`config.mk`:
```
export PLATFORM = asap7
export DESIGN_NAME = tl_a_rr_arbiter
export DESIGN_NICKNAME = d
export VERILOG_FILES = /design/src/rtl/tl_a_rr_arbiter.sv
export SDC_FILE = /design/constraint.sdc
export NUM_CORES = 1
export LEC_CHECK = 0
export BUFFER_PORTS_ARGS = -buffer_cell BUFx2_ASAP7_75t_R
export CORE_AREA = 1.2 1.2 19.7 19.9
export CORNER = BC
export CTS_BUF_LIST = BUFx2_ASAP7_75t_R
export DETAILED_ROUTE_END_ITERATION = 8
export DIE_AREA = 0 0 20.9 21.1
export SLEW_MARGIN = 20
export SYNTH_ARGS = -nofsm -noshare
export SYNTH_HDL_FRONTEND = slang
export SYNTH_SLANG_ARGS = --single-unit
```
`constraint.sdc`:
```
# times in ps, capacitances in fF
create_clock -name clock -period 265 [get_ports clock]
set_clock_uncertainty 5 [all_clocks]
set_input_delay 13.25 -clock clock [delete_from_list [all_inputs] [get_ports clock]]
set_output_delay 13.25 -clock clock [all_outputs]
set_load 10 [all_outputs]
```
`src/rtl/tl_a_rr_arbiter.sv`:
```
// -----------------------------------------------------------------------------
// tl_a_rr_arbiter
// Two-client round-robin arbiter for a TileLink A channel (64-bit data,
// 32-bit address, 3-bit source). A grant is held for every beat of a
// multi-beat message. The returning D channel is steered to the client
// selected by source bit 2, and its payload is broadcast to both clients.
//
// Optional build macro: TL_ARB_STATS_EN
//   When defined, the block adds saturating 16-bit counters:
//   - stat_msgs0 and stat_msgs1 count completed messages per client.
//   - stat_stall counts cycles where A is valid but not ready.
// -----------------------------------------------------------------------------
module tl_a_rr_arbiter #(
   parameter int BEAT_BYTES = 8,
   parameter int MAX_SIZE   = 6
) (
   input  logic        clock,
   input  logic        reset,

   // client 0 A channel
   input  logic        in0_a_valid,
   output logic        in0_a_ready,
   input  logic [2:0]  in0_a_opcode,
   input  logic [2:0]  in0_a_param,
   input  logic [3:0]  in0_a_size,
   input  logic [2:0]  in0_a_source,
   input  logic [31:0] in0_a_address,
   input  logic [7:0]  in0_a_mask,
   input  logic [63:0] in0_a_data,
   input  logic        in0_a_corrupt,

   // client 1 A channel
   input  logic        in1_a_valid,
   output logic        in1_a_ready,
   input  logic [2:0]  in1_a_opcode,
   input  logic [2:0]  in1_a_param,
   input  logic [3:0]  in1_a_size,
   input  logic [2:0]  in1_a_source,
   input  logic [31:0] in1_a_address,
   input  logic [7:0]  in1_a_mask,
   input  logic [63:0] in1_a_data,
   input  logic        in1_a_corrupt,

   // shared A channel towards the clock-crossing coupler
   output logic        out_a_valid,
   input  logic        out_a_ready,
   output logic [2:0]  out_a_opcode,
   output logic [2:0]  out_a_param,
   output logic [3:0]  out_a_size,
   output logic [2:0]  out_a_source,
   output logic [31:0] out_a_address,
   output logic [7:0]  out_a_mask,
   output logic [63:0] out_a_data,
   output logic        out_a_corrupt,

   // shared D channel from the clock-crossing coupler
   input  logic        out_d_valid,
   output logic        out_d_ready,
   input  logic [2:0]  out_d_opcode,
   input  logic [1:0]  out_d_param,
   input  logic [3:0]  out_d_size,
   input  logic [2:0]  out_d_source,
   input  logic [1:0]  out_d_sink,
   input  logic        out_d_denied,
   input  logic [63:0] out_d_data,
   input  logic        out_d_corrupt,

   // client 0 D channel
   output logic        in0_d_valid,
   input  logic        in0_d_ready,
   output logic [2:0]  in0_d_opcode,
   output logic [1:0]  in0_d_param,
   output logic [3:0]  in0_d_size,
   output logic [2:0]  in0_d_source,
   output logic [1:0]  in0_d_sink,
   output logic        in0_d_denied,
   output logic [63:0] in0_d_data,
   output logic        in0_d_corrupt,

   // client 1 D channel
   output logic        in1_d_valid,
   input  logic        in1_d_ready,
   output logic [2:0]  in1_d_opcode,
   output logic [1:0]  in1_d_param,
   output logic [3:0]  in1_d_size,
   output logic [2:0]  in1_d_source,
   output logic [1:0]  in1_d_sink,
   output logic        in1_d_denied,
   output logic [63:0] in1_d_data,
   output logic        in1_d_corrupt,

`ifdef TL_ARB_STATS_EN
   output logic [15:0] stat_msgs0,
   output logic [15:0] stat_msgs1,
   output logic [15:0] stat_stall,
`endif

   // sticky protocol error flags
   output logic        err_source,
   output logic        err_size
);

   // lg2 of the beat width and the largest legal size, as 4-bit values for size math
   localparam logic [3:0] LP_BEAT_LG  = 4'($clog2(BEAT_BYTES));
   localparam logic [3:0] LP_MAX_SIZE = 4'(MAX_SIZE);

   // ST_IDLE: free to arbitrate; ST_BURST: grant locked to r_owner mid-message
   typedef enum logic [0:0] {
      ST_IDLE  = 1'b0,
      ST_BURST = 1'b1
   } state_t;

   // Number of beats in a message: data-carrying opcodes (0..3) span
   // 2^(size-lg2(beat)) beats, everything else is a single beat.
   // Oversized requests are clamped so the counter never overflows.
   function automatic logic [3:0] f_total_beats(input logic [2:0] opcode,
                                                input logic [3:0] size);
      logic [3:0] v_size;
      logic [3:0] v_total;
      v_size = (size > LP_MAX_SIZE) ? LP_MAX_SIZE : size;
      if ((opcode <= 3'd3) && (v_size > LP_BEAT_LG)) begin
         v_total = 4'd1 << (v_size - LP_BEAT_LG);
      end else begin
         v_total = 4'd1;
      end
      return v_total;
   endfunction

`ifdef TL_ARB_STATS_EN
   // Increment that sticks at all-ones instead of wrapping
   function automatic logic [15:0] f_sat_inc(input logic [15:0] value);
      logic [15:0] v_next;
      if (value == 16'hFFFF) begin
         v_next = value;
      end else begin
         v_next = value + 16'd1;
      end
      return v_next;
   endfunction
`endif

   state_t      r_state;
   state_t      w_state_next;
   logic        r_owner;
   logic        w_owner_next;
   logic [2:0]  r_beats_left;
   logic [2:0]  w_beats_next;
   logic        r_rr_ptr;
   logic        w_rr_next;
   logic        r_err_source;
   logic        r_err_size;

   logic        w_lock;
   logic        w_winner;
   logic        w_win_valid;
   logic        w_fire;
   logic [3:0]  w_total;
   logic        w_last;
   logic        w_err_source_set;
   logic        w_err_size_set;
   logic        w_d_dst;

   assign w_lock = (r_state == ST_BURST);

   // Pick the granted client: the lock owner, else the sole requester, else rr_ptr on a tie
   always_comb begin
      w_winner = 1'b0;
      if (w_lock) begin
         w_winner = r_owner;
      end else if (in0_a_valid && in1_a_valid) begin
         w_winner = r_rr_ptr;
      end else if (in1_a_valid) begin
         w_winner = 1'b1;
      end else begin
         w_winner = 1'b0;
      end
   end

   // Steer the granted client's valid and payload onto the shared A channel
   always_comb begin
      w_win_valid   = 1'b0;
      out_a_opcode  = 3'd0;
      out_a_param   = 3'd0;
      out_a_size    = 4'd0;
      out_a_source  = 3'd0;
      out_a_address = 32'd0;
      out_a_mask    = 8'd0;
      out_a_data    = 64'd0;
      out_a_corrupt = 1'b0;
      case (w_winner)
         1'b0: begin
            w_win_valid   = in0_a_valid;
            out_a_opcode  = in0_a_opcode;
            out_a_param   = in0_a_param;
            out_a_size    = in0_a_size;
            out_a_source  = in0_a_source;
            out_a_address = in0_a_address;
            out_a_mask    = in0_a_mask;
            out_a_data    = in0_a_data;
            out_a_corrupt = in0_a_corrupt;
         end
         1'b1: begin
            w_win_valid   = in1_a_valid;
            out_a_opcode  = in1_a_opcode;
            out_a_param   = in1_a_param;
            out_a_size    = in1_a_size;
            out_a_source  = in1_a_source;
            out_a_address = in1_a_address;
            out_a_mask    = in1_a_mask;
            out_a_data    = in1_a_data;
            out_a_corrupt = in1_a_corrupt;
         end
         default: begin
            w_win_valid   = 1'b0;
         end
      endcase
   end

   // valid depends only on client valids and state, never on out_a_ready
   assign out_a_valid = w_win_valid & ~reset;
   assign in0_a_ready = out_a_ready & ~w_winner & ~reset;
   assign in1_a_ready = out_a_ready &  w_winner & ~reset;

   assign w_fire  = out_a_valid & out_a_ready;
   assign w_total = f_total_beats(out_a_opcode, out_a_size);
   // final beat of a message: the counter runs out, or an unlocked single-beat fire
   assign w_last  = w_fire & (w_lock ? (r_beats_left <= 3'd1) : (w_total == 4'd1));

   // Next-state for the burst lock, beat counter and round-robin pointer
   always_comb begin
      w_state_next = r_state;
      w_owner_next = r_owner;
      w_beats_next = r_beats_left;
      w_rr_next    = r_rr_ptr;
      case (r_state)
         ST_IDLE: begin
            if (w_fire) begin
               if (w_total > 4'd1) begin
                  w_state_next = ST_BURST;
                  w_owner_next = w_winner;
                  w_beats_next = 3'(w_total - 4'd1);
               end else begin
                  w_rr_next    = ~w_winner;
               end
            end else begin
               w_state_next = ST_IDLE;
            end
         end
         ST_BURST: begin
            if (w_fire) begin
               if (r_beats_left > 3'd1) begin
                  w_beats_next = r_beats_left - 3'd1;
               end else begin
                  w_state_next = ST_IDLE;
                  w_beats_next = 3'd0;
                  w_rr_next    = ~r_owner;
               end
            end else begin
               w_state_next = ST_BURST;
            end
         end
         default: begin
            w_state_next = ST_IDLE;
            w_beats_next = 3'd0;
         end
      endcase
   end

   // Arbitration state register; reset abandons any partial burst
   always_ff @(posedge clock) begin
      if (reset) begin
         r_state      <= ST_IDLE;
         r_owner      <= 1'b0;
         r_beats_left <= 3'd0;
         r_rr_ptr     <= 1'b0;
      end else begin
         r_state      <= w_state_next;
         r_owner      <= w_owner_next;
         r_beats_left <= w_beats_next;
         r_rr_ptr     <= w_rr_next;
      end
   end

   // Error conditions: source outside the client's half, oversized first beat
   always_comb begin
      w_err_source_set = 1'b0;
      w_err_size_set   = 1'b0;
      if (w_fire) begin
         w_err_source_set = (out_a_source[2] != w_winner);
         w_err_size_set   = ~w_lock & (out_a_size > LP_MAX_SIZE);
      end else begin
         w_err_source_set = 1'b0;
         w_err_size_set   = 1'b0;
      end
   end

   // Sticky error flags; they report only and never block traffic
   always_ff @(posedge clock) begin
      if (reset) begin
         r_err_source <= 1'b0;
         r_err_size   <= 1'b0;
      end else begin
         r_err_source <= r_err_source | w_err_source_set;
         r_err_size   <= r_err_size   | w_err_size_set;
      end
   end

   assign err_source = r_err_source;
   assign err_size   = r_err_size;

`ifdef TL_ARB_STATS_EN
   logic [15:0] r_stat_msgs0;
   logic [15:0] r_stat_msgs1;
   logic [15:0] r_stat_stall;

   // Saturating per-client completion counters and A stall counter
   always_ff @(posedge clock) begin
      if (reset) begin
         r_stat_msgs0 <= 16'd0;
         r_stat_msgs1 <= 16'd0;
         r_stat_stall <= 16'd0;
      end else begin
         if (w_last && !w_winner) begin
            r_stat_msgs0 <= f_sat_inc(r_stat_msgs0);
         end
         if (w_last && w_winner) begin
            r_stat_msgs1 <= f_sat_inc(r_stat_msgs1);
         end
         if (out_a_valid && !out_a_ready) begin
            r_stat_stall <= f_sat_inc(r_stat_stall);
         end
      end
   end

   assign stat_msgs0 = r_stat_msgs0;
   assign stat_msgs1 = r_stat_msgs1;
   assign stat_stall = r_stat_stall;
`endif

   // D channel: source bit 2 names the destination client
   assign w_d_dst     = out_d_source[2];
   assign in0_d_valid = out_d_valid & ~w_d_dst;
   assign in1_d_valid = out_d_valid &  w_d_dst;
   assign out_d_ready = w_d_dst ? in1_d_ready : in0_d_ready;

   // D payload is broadcast; only valid is steered
   assign in0_d_opcode  = out_d_opcode;
   assign in0_d_param   = out_d_param;
   assign in0_d_size    = out_d_size;
   assign in0_d_source  = out_d_source;
   assign in0_d_sink    = out_d_sink;
   assign in0_d_denied  = out_d_denied;
   assign in0_d_data    = out_d_data;
   assign in0_d_corrupt = out_d_corrupt;
   assign in1_d_opcode  = out_d_opcode;
   assign in1_d_param   = out_d_param;
   assign in1_d_size    = out_d_size;
   assign in1_d_source  = out_d_source;
   assign in1_d_sink    = out_d_sink;
   assign in1_d_denied  = out_d_denied;
   assign in1_d_data    = out_d_data;
   assign in1_d_corrupt = out_d_corrupt;

endmodule

```
# Word-level counts from Yosys, hierarchy flattened
# Cells that the tools add are included.
# Widths: inputs -> output; s select.
# totals
in_bits	324
rom_bits	0
mem_count	0
output_inout_bits	286
latchBits	0
regBits	8
ramBits	0
# op_classes
bitwise_logic	16
n_eq_ne	6
div	0
shifts	1
n_lt_le_gt_ge	5
n_mul	0
muxes	32
reduce_logical	5
n_addsub	3
# ops
op	count
$pmux 64 s2	1
$pmux 32 s2	1
$pmux 3 s2	4
$pmux 8 s2	1
$mux 1	14
$mux 3	4
$and 1x1->1	9
$mux 4	2
$ne 2x2->1 const B	4
$pmux 1 s2	4
$pmux 4 s2	1
$reduce_and 3->1	2
$sub 3x1->3 const B	2
$not 1->1	5
$gt 4x1->1 const B	1
$gt 4x2->1 const B	1
$gt 4x3->1 const B	1
$reduce_and 4->1	1
$shl 1x4->4 const A	1
$sub 4x2->4 const B	1
$gt 3x1->1 const B	1
$le 3x2->1 const B	1
$logic_and 1x1->1	2
$ne 2x1->1 const B	1
2 further kinds	3

# Longest topological paths before layout
# Gate-level depths: netlist of the first run.
# logic_depth
word_depth	14
depth_mapped	8
depth_no_buf	6

# Worst setup path after synthesis of the first run
# No wires, ideal clock.
# synth_path
path_kind	reg2out
startpoint	reg r_state
endpoint	out out_a_address[0]
slack_ps	34.2
t_required_ps	246.8
arrival_time_ps	212.6
path_buffers	4
stages_incl_launch_ff	9
path_cell_list	DFFHQNx1 BUFx6f OR2x6 OA21x2 BUFx2 BUFx2 BUFx2 AND2x2 AO21x1
# synth_between
elab_chain_len	3
# synth_rtl
item	line	text
from (decl)	142	state_t r_state;
from (signal assigned)	277	r_state <= w_state_next;
$mux 1 (*)	168	if (w_lock) begin
$not 1->1	190	case (w_winner)
$pmux 32 s2 (*)	190	
to (decl)	51	output logic [31:0] out_a_address,
# Every way passes the cells marked *; elsewhere a longest branch is shown, timed or not.

# Worst setup path after layout of the first run
# layout_path
startpoint	reg r_state
endpoint	out out_a_data[61]
# layout_between
elab_chain_len	3
# layout_rtl
item	line	text
$mux 1 (*)	168	
$not 1->1	190	
$pmux 64 s2 (*)	190	
to (decl)	53	output logic [63:0] out_a_data,
# Marked as above.

==> results of run 1 <==
==> tightest hold or removal path: stages <==
cell	delay, ps
BUFx2	10
BUFx2	13
NOR2x1	8
==> area by class of cell <==
cell class	count	area, um^2	area share (%)
clock buffers	3	0.219	0.342
inverters	9	0.394	0.616
multi-input cells	299	28.2	44.1
flip-flops and latches	8	2.33	3.65
well taps	136	3.97	6.20
repair buffers	384	28.8	45.1
==> repair_timing <==
action                                 in CTS  in global routing
hold buffers                                1                  0
setup endpoints to repair                   0                 36
setup buffers                               0                  0
gates resized for setup                     0                 29
endpoints found under the hold margin       1                  0
==> flip-flops by register name, indices dropped and copies added (netlist names) <==
name	cells
err_source	1
r_state	1
r_beats_left	3
r_owner	1
r_rr_ptr	1
err_size	1
==> through the flow <==
stage                     std cells  hold slack [ps]
final                           839             1.27
after floorplan                 505             4.60
after global placement          835             21.2
after CTS                       839             1.06
after global routing            839            0.991
after detailed placement        835             21.0
==> path summary, 6_finish.rpt <==
| check | slack [ps] | to | depth (start not counted) | start |
|---|---|---|---|---|
| setup reg to reg | 55 | r_beats_left[1]$_SDFFE_PP0P_ | 7 | r_state$_SDFF_PP0_ |
| hold / removal | 1 | r_state$_SDFF_PP0_ | 3 | reset |
| setup / recovery | -4 | out_a_data[61] | 6 | r_state$_SDFF_PP0_ |
| hold reg to reg | 40 | err_size$_SDFF_PP0_ | 2 | err_size$_SDFF_PP0_ |
==> logic make-up (layout without fill, tap and decap cells) <==
group | count (synthesis) | in the layout | share of synthesized area, %
buffers and inverters | 198 | 396 | 32.6
AO/OA/AOI/OAI | 146 | 146 | 31.0
flip-flops | 8 | 8 | 5.30
AND/OR/NAND/NOR | 153 | 153 | 31.1
==> cell usage in the layout (no fill, tap or decap) <==
| cell type | instances |
|---|---|
| BUFx2 | 364 |
| AO21x1 | 125 |
| AND2x2 | 109 |
| BUFx3 | 17 |
| AND2x4 | 15 |
| INVx1 | 9 |
| OA211x2 | 9 |
| DFFHQNx1 | 8 |
| NAND2x1 | 7 |
| AND3x1 | 7 |
| BUFx6f | 5 |
| OA21x2 | 4 |
| NOR2x1 | 4 |
| OAI21x1 | 3 |
| OR3x1 | 3 |
| NAND3x1 | 2 |
| OR2x2 | 2 |
| NAND2x2 | 1 |
| OR2x6 | 1 |
| OA31x2 | 1 |
| AO31x2 | 1 |
| AND4x1 | 1 |
| OR4x1 | 1 |
| AOI22x1 | 1 |
| AOI211x1 | 1 |
| AO32x1 | 1 |
| BUFx12f | 1 |
==> where the power goes <==
group	leakage (nW)	total, mW	switching [mW]	internal [mW]
logic	41.2	0.642	0.390	0.252
registers	1.31	0.0526	0.00273	0.0499
clock network	0.130	0.0314	0.0162	0.0152
==> routing by layer <==
| metal | global-route usage, % | vias up | share of wire (%) |
|---|---|---|---|
| M1 | - | 1890 | - |
| M2 | 8.91 | 2267 | 30 |
| M3 | 8.27 | 489 | 35 |
| M4 | 4.03 | 336 | 19 |
| M5 | 3.14 | 117 | 12 |
| M6 | 1.94 | 6 | 3.3 |
| M7 | 0 | - | 0 |
==> results.md, run 1 <==
- Leakage: approximately 43 nW
- DR WL/cell: between 2 and 2.5 um
- Post-synthesis register bit count: 8
- Main flop type after synthesis: DFFHQNx1
- Post-DP Area: roughly 62 um^2
- Setup ws final: -3.56 ps
- Post-route setup TNS: -30.3 ps
- Final worst path period share: 101%
- Routability congestion estimate: 0.568
- Final HPWL DP: ~1800 um
- Post-route ant nets: 0
- Hold/Removal Path Class: input port to flip-flop
- Worst Path Required: 247 ps
- Total Power Consumption: roughly 730 uW
- Failing checks: negative setup slack
- IO buf count: 372
- Cell taking the most area after synthesis: BUFx2
- Count of final hold-check violations: 0
- Worst-Margin Slew: around 130 ps
- Post-synth top area share: 30.8%
- CTS root buf: BUFx2
- Row count: 68
- Routed M2 length: slightly above 600 um
- Height of the die: 21.1 um
- Dpl ws: about 43 ps
- DIE AREA: ~440 um^2
- Vias per std cell: 6.08
- Synth cell count leaders: 186 x BUFx2, 125 x AO21x1, 124 x AND2x2, 9 x INVx1, 9 x OA211x2
- CTS tree: done
- Clk sinks: 8
- Final wirelength: a little over 2000 um
- # setup viols final: 15
- VDD IR-drop max: ~1.4 mV
- Cell Chain, Critical Path: OR2x6 > OA21x2 > BUFx12f > AND2x4 > AO21x1 > BUFx3
- CTS clock-pin slew for the worst setup and hold paths: approximately 12 ps
- Top-count cell post-synth: BUFx2
- Syn. warnings: 1
- Achievable clock frequency: 3.72 GHz
- Fillers: about 1400
- Critical path class: flip-flop to output port
- Buf+Inv Stages, Crit Path: 2
- Ys async rst share: 0%
- CP Max Fanout: 55
- Layout Area Growth over Synthesis: 45.3%
- Largest net degree at the start of global routing: between 50 and 60
- Crit end category: output port
- Final Core Density: approximately a fifth
- Setup crit start kind: flip-flop
- Crit path time final: about 270 ps
- Syn Inst Count: a little over 500
- Remaining Overflow, GRT: 0
- Pwr dens: between 10000 and 15000 nW/um^2
- CTS max path bufs: 2
- M4 wire length: between 300 and 400 um
- Slowest cell on crit path: DFFHQNx1
- Initial DRC count: 61
- Die width: 20.9 um
- Vias in the first global route: about 5000
- # diodes: 0
- Max-cap violations: 0
- Worst EP arrival: about 250 ps
- Boundary Pins: between 600 and 700
- Headroom to the max-slew limit: 58.7%
- Clock Latency Late Sink: approximately 28 ps
- Synth unique cells: 25
- Vias: 5105
- Core area: roughly 340 um^2
- Final instance area: 63.9 um^2
- Share of cells above drive strength 1: 75.4%
- H-tree depth: 1
- Final slew viol count: 0
- CTS buffer count: 3
- Delay-heaviest family, CP: simple AND/OR/NAND/NOR gates
- DR pass1 iterations: 4
- Post-Synthesis Cell Area: between 40 and 50 um^2
- Register area share after synthesis: under 10%
- First-pass GRT wire length: 2870 um
- Syn avg cell area: between 0.08 and 0.09 um^2
- M3 WL post-DR: roughly 720 um
- Initial core utilization: 13.0%
- Largest cells by area after synthesis: BUFx2 31%, AO21x1 25%, AND2x2 25%
- Post-Syn Nets: between 800 and 900
- Status: finished with violations
- Final #Nets: slightly above 1000
- CP peak stage delay: about 47 ps
- DRC errors left: 0
- GRT Util Overall: between 5 and 6%
Note: power is estimated with default switching activity, not from simulation.
==> inputs of run 2 (changes only) <==
--- a/config.mk
+++ b/config.mk
@@ -6,11 +6,11 @@
 export NUM_CORES = 1
 export LEC_CHECK = 0
 export BUFFER_PORTS_ARGS = -buffer_cell BUFx2_ASAP7_75t_R
-export CORE_AREA = 1.2 1.2 19.7 19.9
+export CORE_AREA = 1 1 20 20.2
 export CORNER = BC
 export CTS_BUF_LIST = BUFx2_ASAP7_75t_R
 export DETAILED_ROUTE_END_ITERATION = 8
-export DIE_AREA = 0 0 20.9 21.1
+export DIE_AREA = 0 0 21 21.2
 export SLEW_MARGIN = 20
 export SYNTH_ARGS = -nofsm -noshare
 export SYNTH_HDL_FRONTEND = slang
==> results.md, run 2 (synthesis results as in run 1) <==
- Status: finished, final reports clean
- Final wirelength: ~2100 um
- Commonest non-fill, non-tap cell in the layout: BUFx2
- Final HPWL DP: between 1500 and 2000 um
- Die width: 21 um
- DR pass1 iterations: 3
- Boundary Pins: slightly above 600
- Routed M2 length: approximately 590 um
- Final worst path period share: 98.5%
- R2r endpoint: r_beats_left[0]$_SDFFE_PP0P_
- Hold/Removal Path Class: input port to flip-flop
- Multi-input gate area: 28.4 um^2
- Vias per std cell: 6.02
- Commonest non-fill, non-tap cells in the layout: 323 x BUFx2, 125 x AO21x1, 105 x AND2x2, 42 x BUFx3, 26 x BUFx6f
- CP Max Fanout: 29
- Clock Latency Late Sink: ~29 ps
- Hold Path End: r_state$_SDFF_PP0_
- Crit path time final: 261 ps
- CTS clock-pin slew for the worst setup and hold paths: 12 ps
- Row count: 70
- Leakage: 46.5 nW
- Worst Path Required: approximately 250 ps
- Crit end category: output port
- Buf+Inv Stages, Crit Path: 4
- GRT Util Overall: about 5.0%
- Slowest cell on crit path: DFFHQNx2
- Layout Area Growth over Synthesis: 52.4%
- Setup crit start kind: flip-flop
- CP peak stage delay: about 49 ps
- Hold Crit Depth: 3
- Vias: just over 5000
- Switching power: 419 uW
- Setup ws final: between 3 and 4 ps
- VDD IR-drop max: ~1.5 mV
- R2R depth: 10
- Post-DP Area: 62.4 um^2
- Count of final hold-check violations: 0
- Worst EP arrival: between 200 and 250 ps
- Routability congestion estimate: between 0.5 and 0.6
- DIE AREA: around 450 um^2
- Initial core utilization: between 10 and 15%
- R2R Setup Slk: ~22 ps
- Clk sinks: 8
- Largest net degree at the start of global routing: 58
- Remaining Overflow, GRT: 0
- Height of the die: approximately 21 um
- Max-cap violations: 0
- Post-route ant nets: 0
- First-pass GRT wire length: 2800 um
- Initial DRC count: 76
- Top reg by flops: r_beats_left
- Cell Chain, Critical Path: OR2x6 > OA21x2 > BUFx3 > BUFx6f > BUFx12f > AND2x2 > AO21x1 > BUFx6f
- Clock share of power: 4.3%
- RSZ-0062 raised after global routing: true
- Critical path class: flip-flop to output port
- Final Core Density: a little under a fifth
- Pint: 346 uW
- IO buf count: 372
- Pwr dens: 11400 nW/um^2
- H-tree depth: 1
- M3 WL post-DR: roughly 800 um
- Headroom to the max-slew limit: slightly above 80%
- Dpl ws: approximately 24 ps
- Final slew viol count: 0
- Final #Nets: about 1000
- DR WL/cell: around 2.5 um
- FF-to-FF Start: r_state$_SDFF_PP0_
- CTS tree: done
- Final instance area: 67.0 um^2
- CTS root buf: BUFx2
- Combinational power share: between 80% and 90%
- Sequential Power Share: under 10%
- Worst-Margin Slew: approximately 57 ps
- Achievable clock frequency: around 3.8 GHz
- Flip-flop count of the largest register after layout: 3
- Switching share of total power: approximately 55%
- Hold_sp: reset
- M4 wire length: 379 um
- DRC errors left: 0
- Core area: approximately 360 um^2
- Most frequent CP cell: BUFx6f
- Post-route setup TNS: 0 ps
- CTS buffer count: 3
- Delay-heaviest family, CP: buffers and inverters
- Levels on crit path: 8
- Vias in the first global route: 5068
- # diodes: 0
- # setup viols final: 0
- Share of cells above drive strength 1: roughly three quarters
- Register area: ~2.3 um^2
- CTS max path bufs: 2
- Fillers: 1513
- WHS: roughly 2.6 ps
run 2: cell count changes in the layout (fill, tap and decap cells not counted), sizes merged:
| cell | before | now |
|---|---|---|
| BUF | 387 | 394 |
run 2: final cells by class:
cell class	count	share of cell area (%)
Timing Repair Buffer	391	47.1
Multi-Input combinational cell	299	42.4
Tap cell	140	6.09
Sequential cell	8	3.50
Inverter	9	0.587
Clock buffer	3	0.326
run 2: per-layer routing:
metal,track usage (%),up-vias
M7,0,-
M6,1.95,2
M5,2.97,125
M4,3.55,314
M3,8.63,467
M2,8.52,2303
M1,-,1904
run 2: per-stage QoR:
stage,power (mW),std cells
floorplan,0.725,505
global placement,0.686,838
detailed placement,0.687,838
CTS,0.732,846
global route,0.785,850
finish,0.765,850
run 2: worst max-delay path by stage:
stage                        from               end  slack [ps]
4_1_cts        r_state$_SDFF_PP0_     out_a_mask[1]           1
2_1_floorplan  r_state$_SDFF_PP0_  out_a_address[0]          34
3_5_place_dp   r_state$_SDFF_PP0_     out_a_mask[1]          24
3_3_place_gp   r_state$_SDFF_PP0_     out_a_mask[1]          29
6_report       r_state$_SDFF_PP0_    out_a_data[48]           4
5_1_grt        r_state$_SDFF_PP0_     out_a_size[0]          -4
run 2: power groups by stage:
stage          Sequential [mW]  Clock [mW]  Combinational, mW
2_1_floorplan           0.0535           0              0.671
3_3_place_gp            0.0541           0              0.632
3_5_place_dp            0.0542           0              0.633
4_1_cts                 0.0526      0.0333              0.647
5_1_grt                 0.0528      0.0343              0.698
6_report                0.0526      0.0327              0.679
run 2: what timing repair did:
| action | CTS | global route |
|---|---|---|
| pin swaps | 4 | 18 |
| setup buffers | 4 | 2 |
| resized for setup | 19 | 103 |
| hold endpoints to repair | 1 | 0 |
| cloned | 0 | 2 |
| hold buffers | 1 | 0 |
| setup endpoints to repair | 56 | 83 |
run 2: worst min-delay path: stages:
cell    delay [ps]
BUFx2           10
BUFx2           14
NOR2x1           8
==> inputs of run 3 (changes only) <==
--- a/config.mk
+++ b/config.mk
@@ -8,7 +8,6 @@
 export BUFFER_PORTS_ARGS = -buffer_cell BUFx2_ASAP7_75t_R
 export CORE_AREA = 1 1 20 20.2
 export CORNER = BC
-export CTS_BUF_LIST = BUFx2_ASAP7_75t_R
 export DETAILED_ROUTE_END_ITERATION = 8
 export DIE_AREA = 0 0 21 21.2
 export SLEW_MARGIN = 20
==> results.md, run 3 (synthesis results as in run 1) <==
- Leakage: between 40 and 50 nW
- Slowest cell on crit path: DFFHQNx2
- Delay-heaviest family, CP: buffers and inverters
- R2R depth: 10
- Final #Nets: between 1000 and 1500
- Cell Chain, Critical Path: OR2x6 > OA21x2 > BUFx3 > BUFx6f > BUFx12f > AND2x2 > AO21x1 > BUFx3
- GRT Util Overall: around 5.0%
- Core area: roughly 360 um^2
- Height of the die: around 21 um
- Post-Layout Cell Count: between 800 and 900
- VDD IR-drop max: 1.53 mV
- Worst EP arrival: between 200 and 250 ps
- Hold Crit Depth: 4
- R2R Setup Slk: ~24 ps
- FF-to-FF Start: r_state$_SDFF_PP0_
- Total Power Consumption: approximately 790 uW
- H-tree depth: 1
- Fillers: roughly 1500
- Routability congestion estimate: 0.557
- CP Max Fanout: 29
- IO buf count: approximately 370
- Crit end category: output port
- Register area: between 2 and 2.5 um^2
- CTS root buf: BUFx4
- Post-route setup TNS: 0 ps
- Post-route ant nets: 0
- Pwr dens: ~12000 nW/um^2
- Clock share of power: between 5 and 6%
- R2r endpoint: r_beats_left[0]$_SDFFE_PP0P_
- Count of final hold-check violations: 0
- Row count: 70
- Hold/Removal Path Class: input port to flip-flop
- First-pass GRT wire length: around 2800 um
- Status: finished, final reports clean
- Levels on crit path: 8
- Clk sinks: 8
- Initial core utilization: approximately 12%
- Most frequent CP cell: BUFx3
- Final worst path period share: between 90% and 100%
- CP peak stage delay: around 48 ps
- # setup viols final: 0
- Final Core Density: a little under a fifth
- Buf+Inv Stages, Crit Path: 4
- Switching share of total power: a little over half
- CTS clock-pin slew for the worst setup and hold paths: 10 ps
- Dpl ws: 23.7 ps
- DR pass1 iterations: 3
- Vias: 5179
- Setup ws final: 1.75 ps
- Multi-input gate area: approximately 29 um^2
- Flip-flop count of the largest register after layout: 3
- Final HPWL DP: 1780 um
- Largest net degree at the start of global routing: 58
- Critical path class: flip-flop to output port
- Combinational power share: between 80% and 90%
- Share of cells above drive strength 1: 75.9%
- CTS tree: done
- Sequential Power Share: 6.7%
- Final slew viol count: 0
- Max-cap violations: 0
- DIE AREA: between 400 and 500 um^2
- RSZ-0062 raised after global routing: true
- CTS buffer count: 3
- Commonest non-fill, non-tap cell in the layout: BUFx2
- Switching power: between 400 and 500 uW
- Achievable clock frequency: 3.80 GHz
- Vias per std cell: between 6 and 7
- Dpl cells: approximately 840
- Pint: ~370 uW
- Worst Path Required: approximately 250 ps
- Top reg by flops: r_beats_left
- Final wirelength: ~2100 um
- Vias in the first global route: a little over 5000
- DR WL/cell: about 2.5 um
- Clock Latency Late Sink: about 35 ps
- Die width: between 20 and 25 um
- Commonest non-fill, non-tap cells in the layout: 294 x BUFx2, 124 x AO21x1, 101 x AND2x2, 56 x BUFx3, 30 x BUFx6f
- Boundary Pins: ~600
- Initial DRC count: between 60 and 70
- Setup crit start kind: flip-flop
- Hold_sp: reset
- Worst-Margin Slew: ~60 ps
- Layout Area Growth over Synthesis: 55.3%
- Remaining Overflow, GRT: 0
- DRC errors left: 0
- Headroom to the max-slew limit: between 80 and 90%
- Crit path time final: between 200 and 300 ps
- Hold Path End: r_state$_SDFF_PP0_
- CTS max path bufs: 2
- # diodes: 0
-- run 3: cell count changes in the layout (fill, tap and decap cells not counted) --
cell / before / now
BUFx2: 323 / 294
BUFx6f: 26 / 30
BUFx4f: 0 / 9
BUFx4: 0 / 3
AO21x2: 0 / 1
AO21x1: 125 / 124
BUFx3: 42 / 56
AND2x4: 19 / 23
AND2x2: 105 / 101
-- run 3: how the worst max path moves through the flow --
stage / slack [ps] / start / endpoint
after floorplan: 34 / r_state$_SDFF_PP0_ / out_a_address[0]
after global placement: 29 / r_state$_SDFF_PP0_ / out_a_mask[1]
after detailed placement: 24 / r_state$_SDFF_PP0_ / out_a_mask[1]
after CTS: -3 / r_state$_SDFF_PP0_ / out_a_data[24]
after global routing: -7 / r_state$_SDFF_PP0_ / out_a_data[56]
final: 2 / r_state$_SDFF_PP0_ / out_a_data[57]
-- run 3: what timing repair did --
action | CTS | global route
cloned | 0 | 2
endpoints found under the setup margin | 89 | 97
setup buffers | 4 | 2
pin swaps | 17 | 21
resized for setup | 69 | 102
endpoints found under the hold margin | 1 | 0
hold buffers | 2 | 0
-- run 3: cell type report --
class,count,area share [%]
Sequential cell,8,3.44
Inverter,9,0.576
Tap cell,140,5.97
Clock buffer,3,0.448
Multi-Input combinational cell,299,42.0
Timing Repair Buffer,392,47.6
-- run 3: routing by layer --
layer / vias up / wire length [um] / share of wire [%] / track usage [%]
M7: - / 0 / 0 / 0
M6: 4 / 72 / 3.4 / 1.95
M5: 129 / 248 / 12 / 3.02
M4: 318 / 373 / 18 / 3.48
M3: 490 / 803 / 38 / 8.79
M2: 2332 / 603 / 29 / 8.63
M1: 1906 / - / - / -
-- run 3: metrics by stage --
stage	area (um^2)	hold WS [ps]
after floorplan	44.0	4.60
after global placement	62.4	21.4
after detailed placement	62.4	21.3
after CTS	65.6	8.62
after global routing	68.3	8.95
final	68.3	8.40
-- run 3: power by group through the flow --
stage                     Sequential, mW  Combinational, mW  Clock (mW)
after floorplan                   0.0535              0.671           0
after global placement            0.0541              0.632           0
after detailed placement          0.0542              0.633           0
after CTS                         0.0528              0.665      0.0450
after global routing              0.0529              0.714      0.0461
final                             0.0528              0.695      0.0440
-- run 3: tightest hold or removal path: stages --
cell	delay, ps
BUFx2	10
BUFx2	13
BUFx2	13
NOR2x1	8
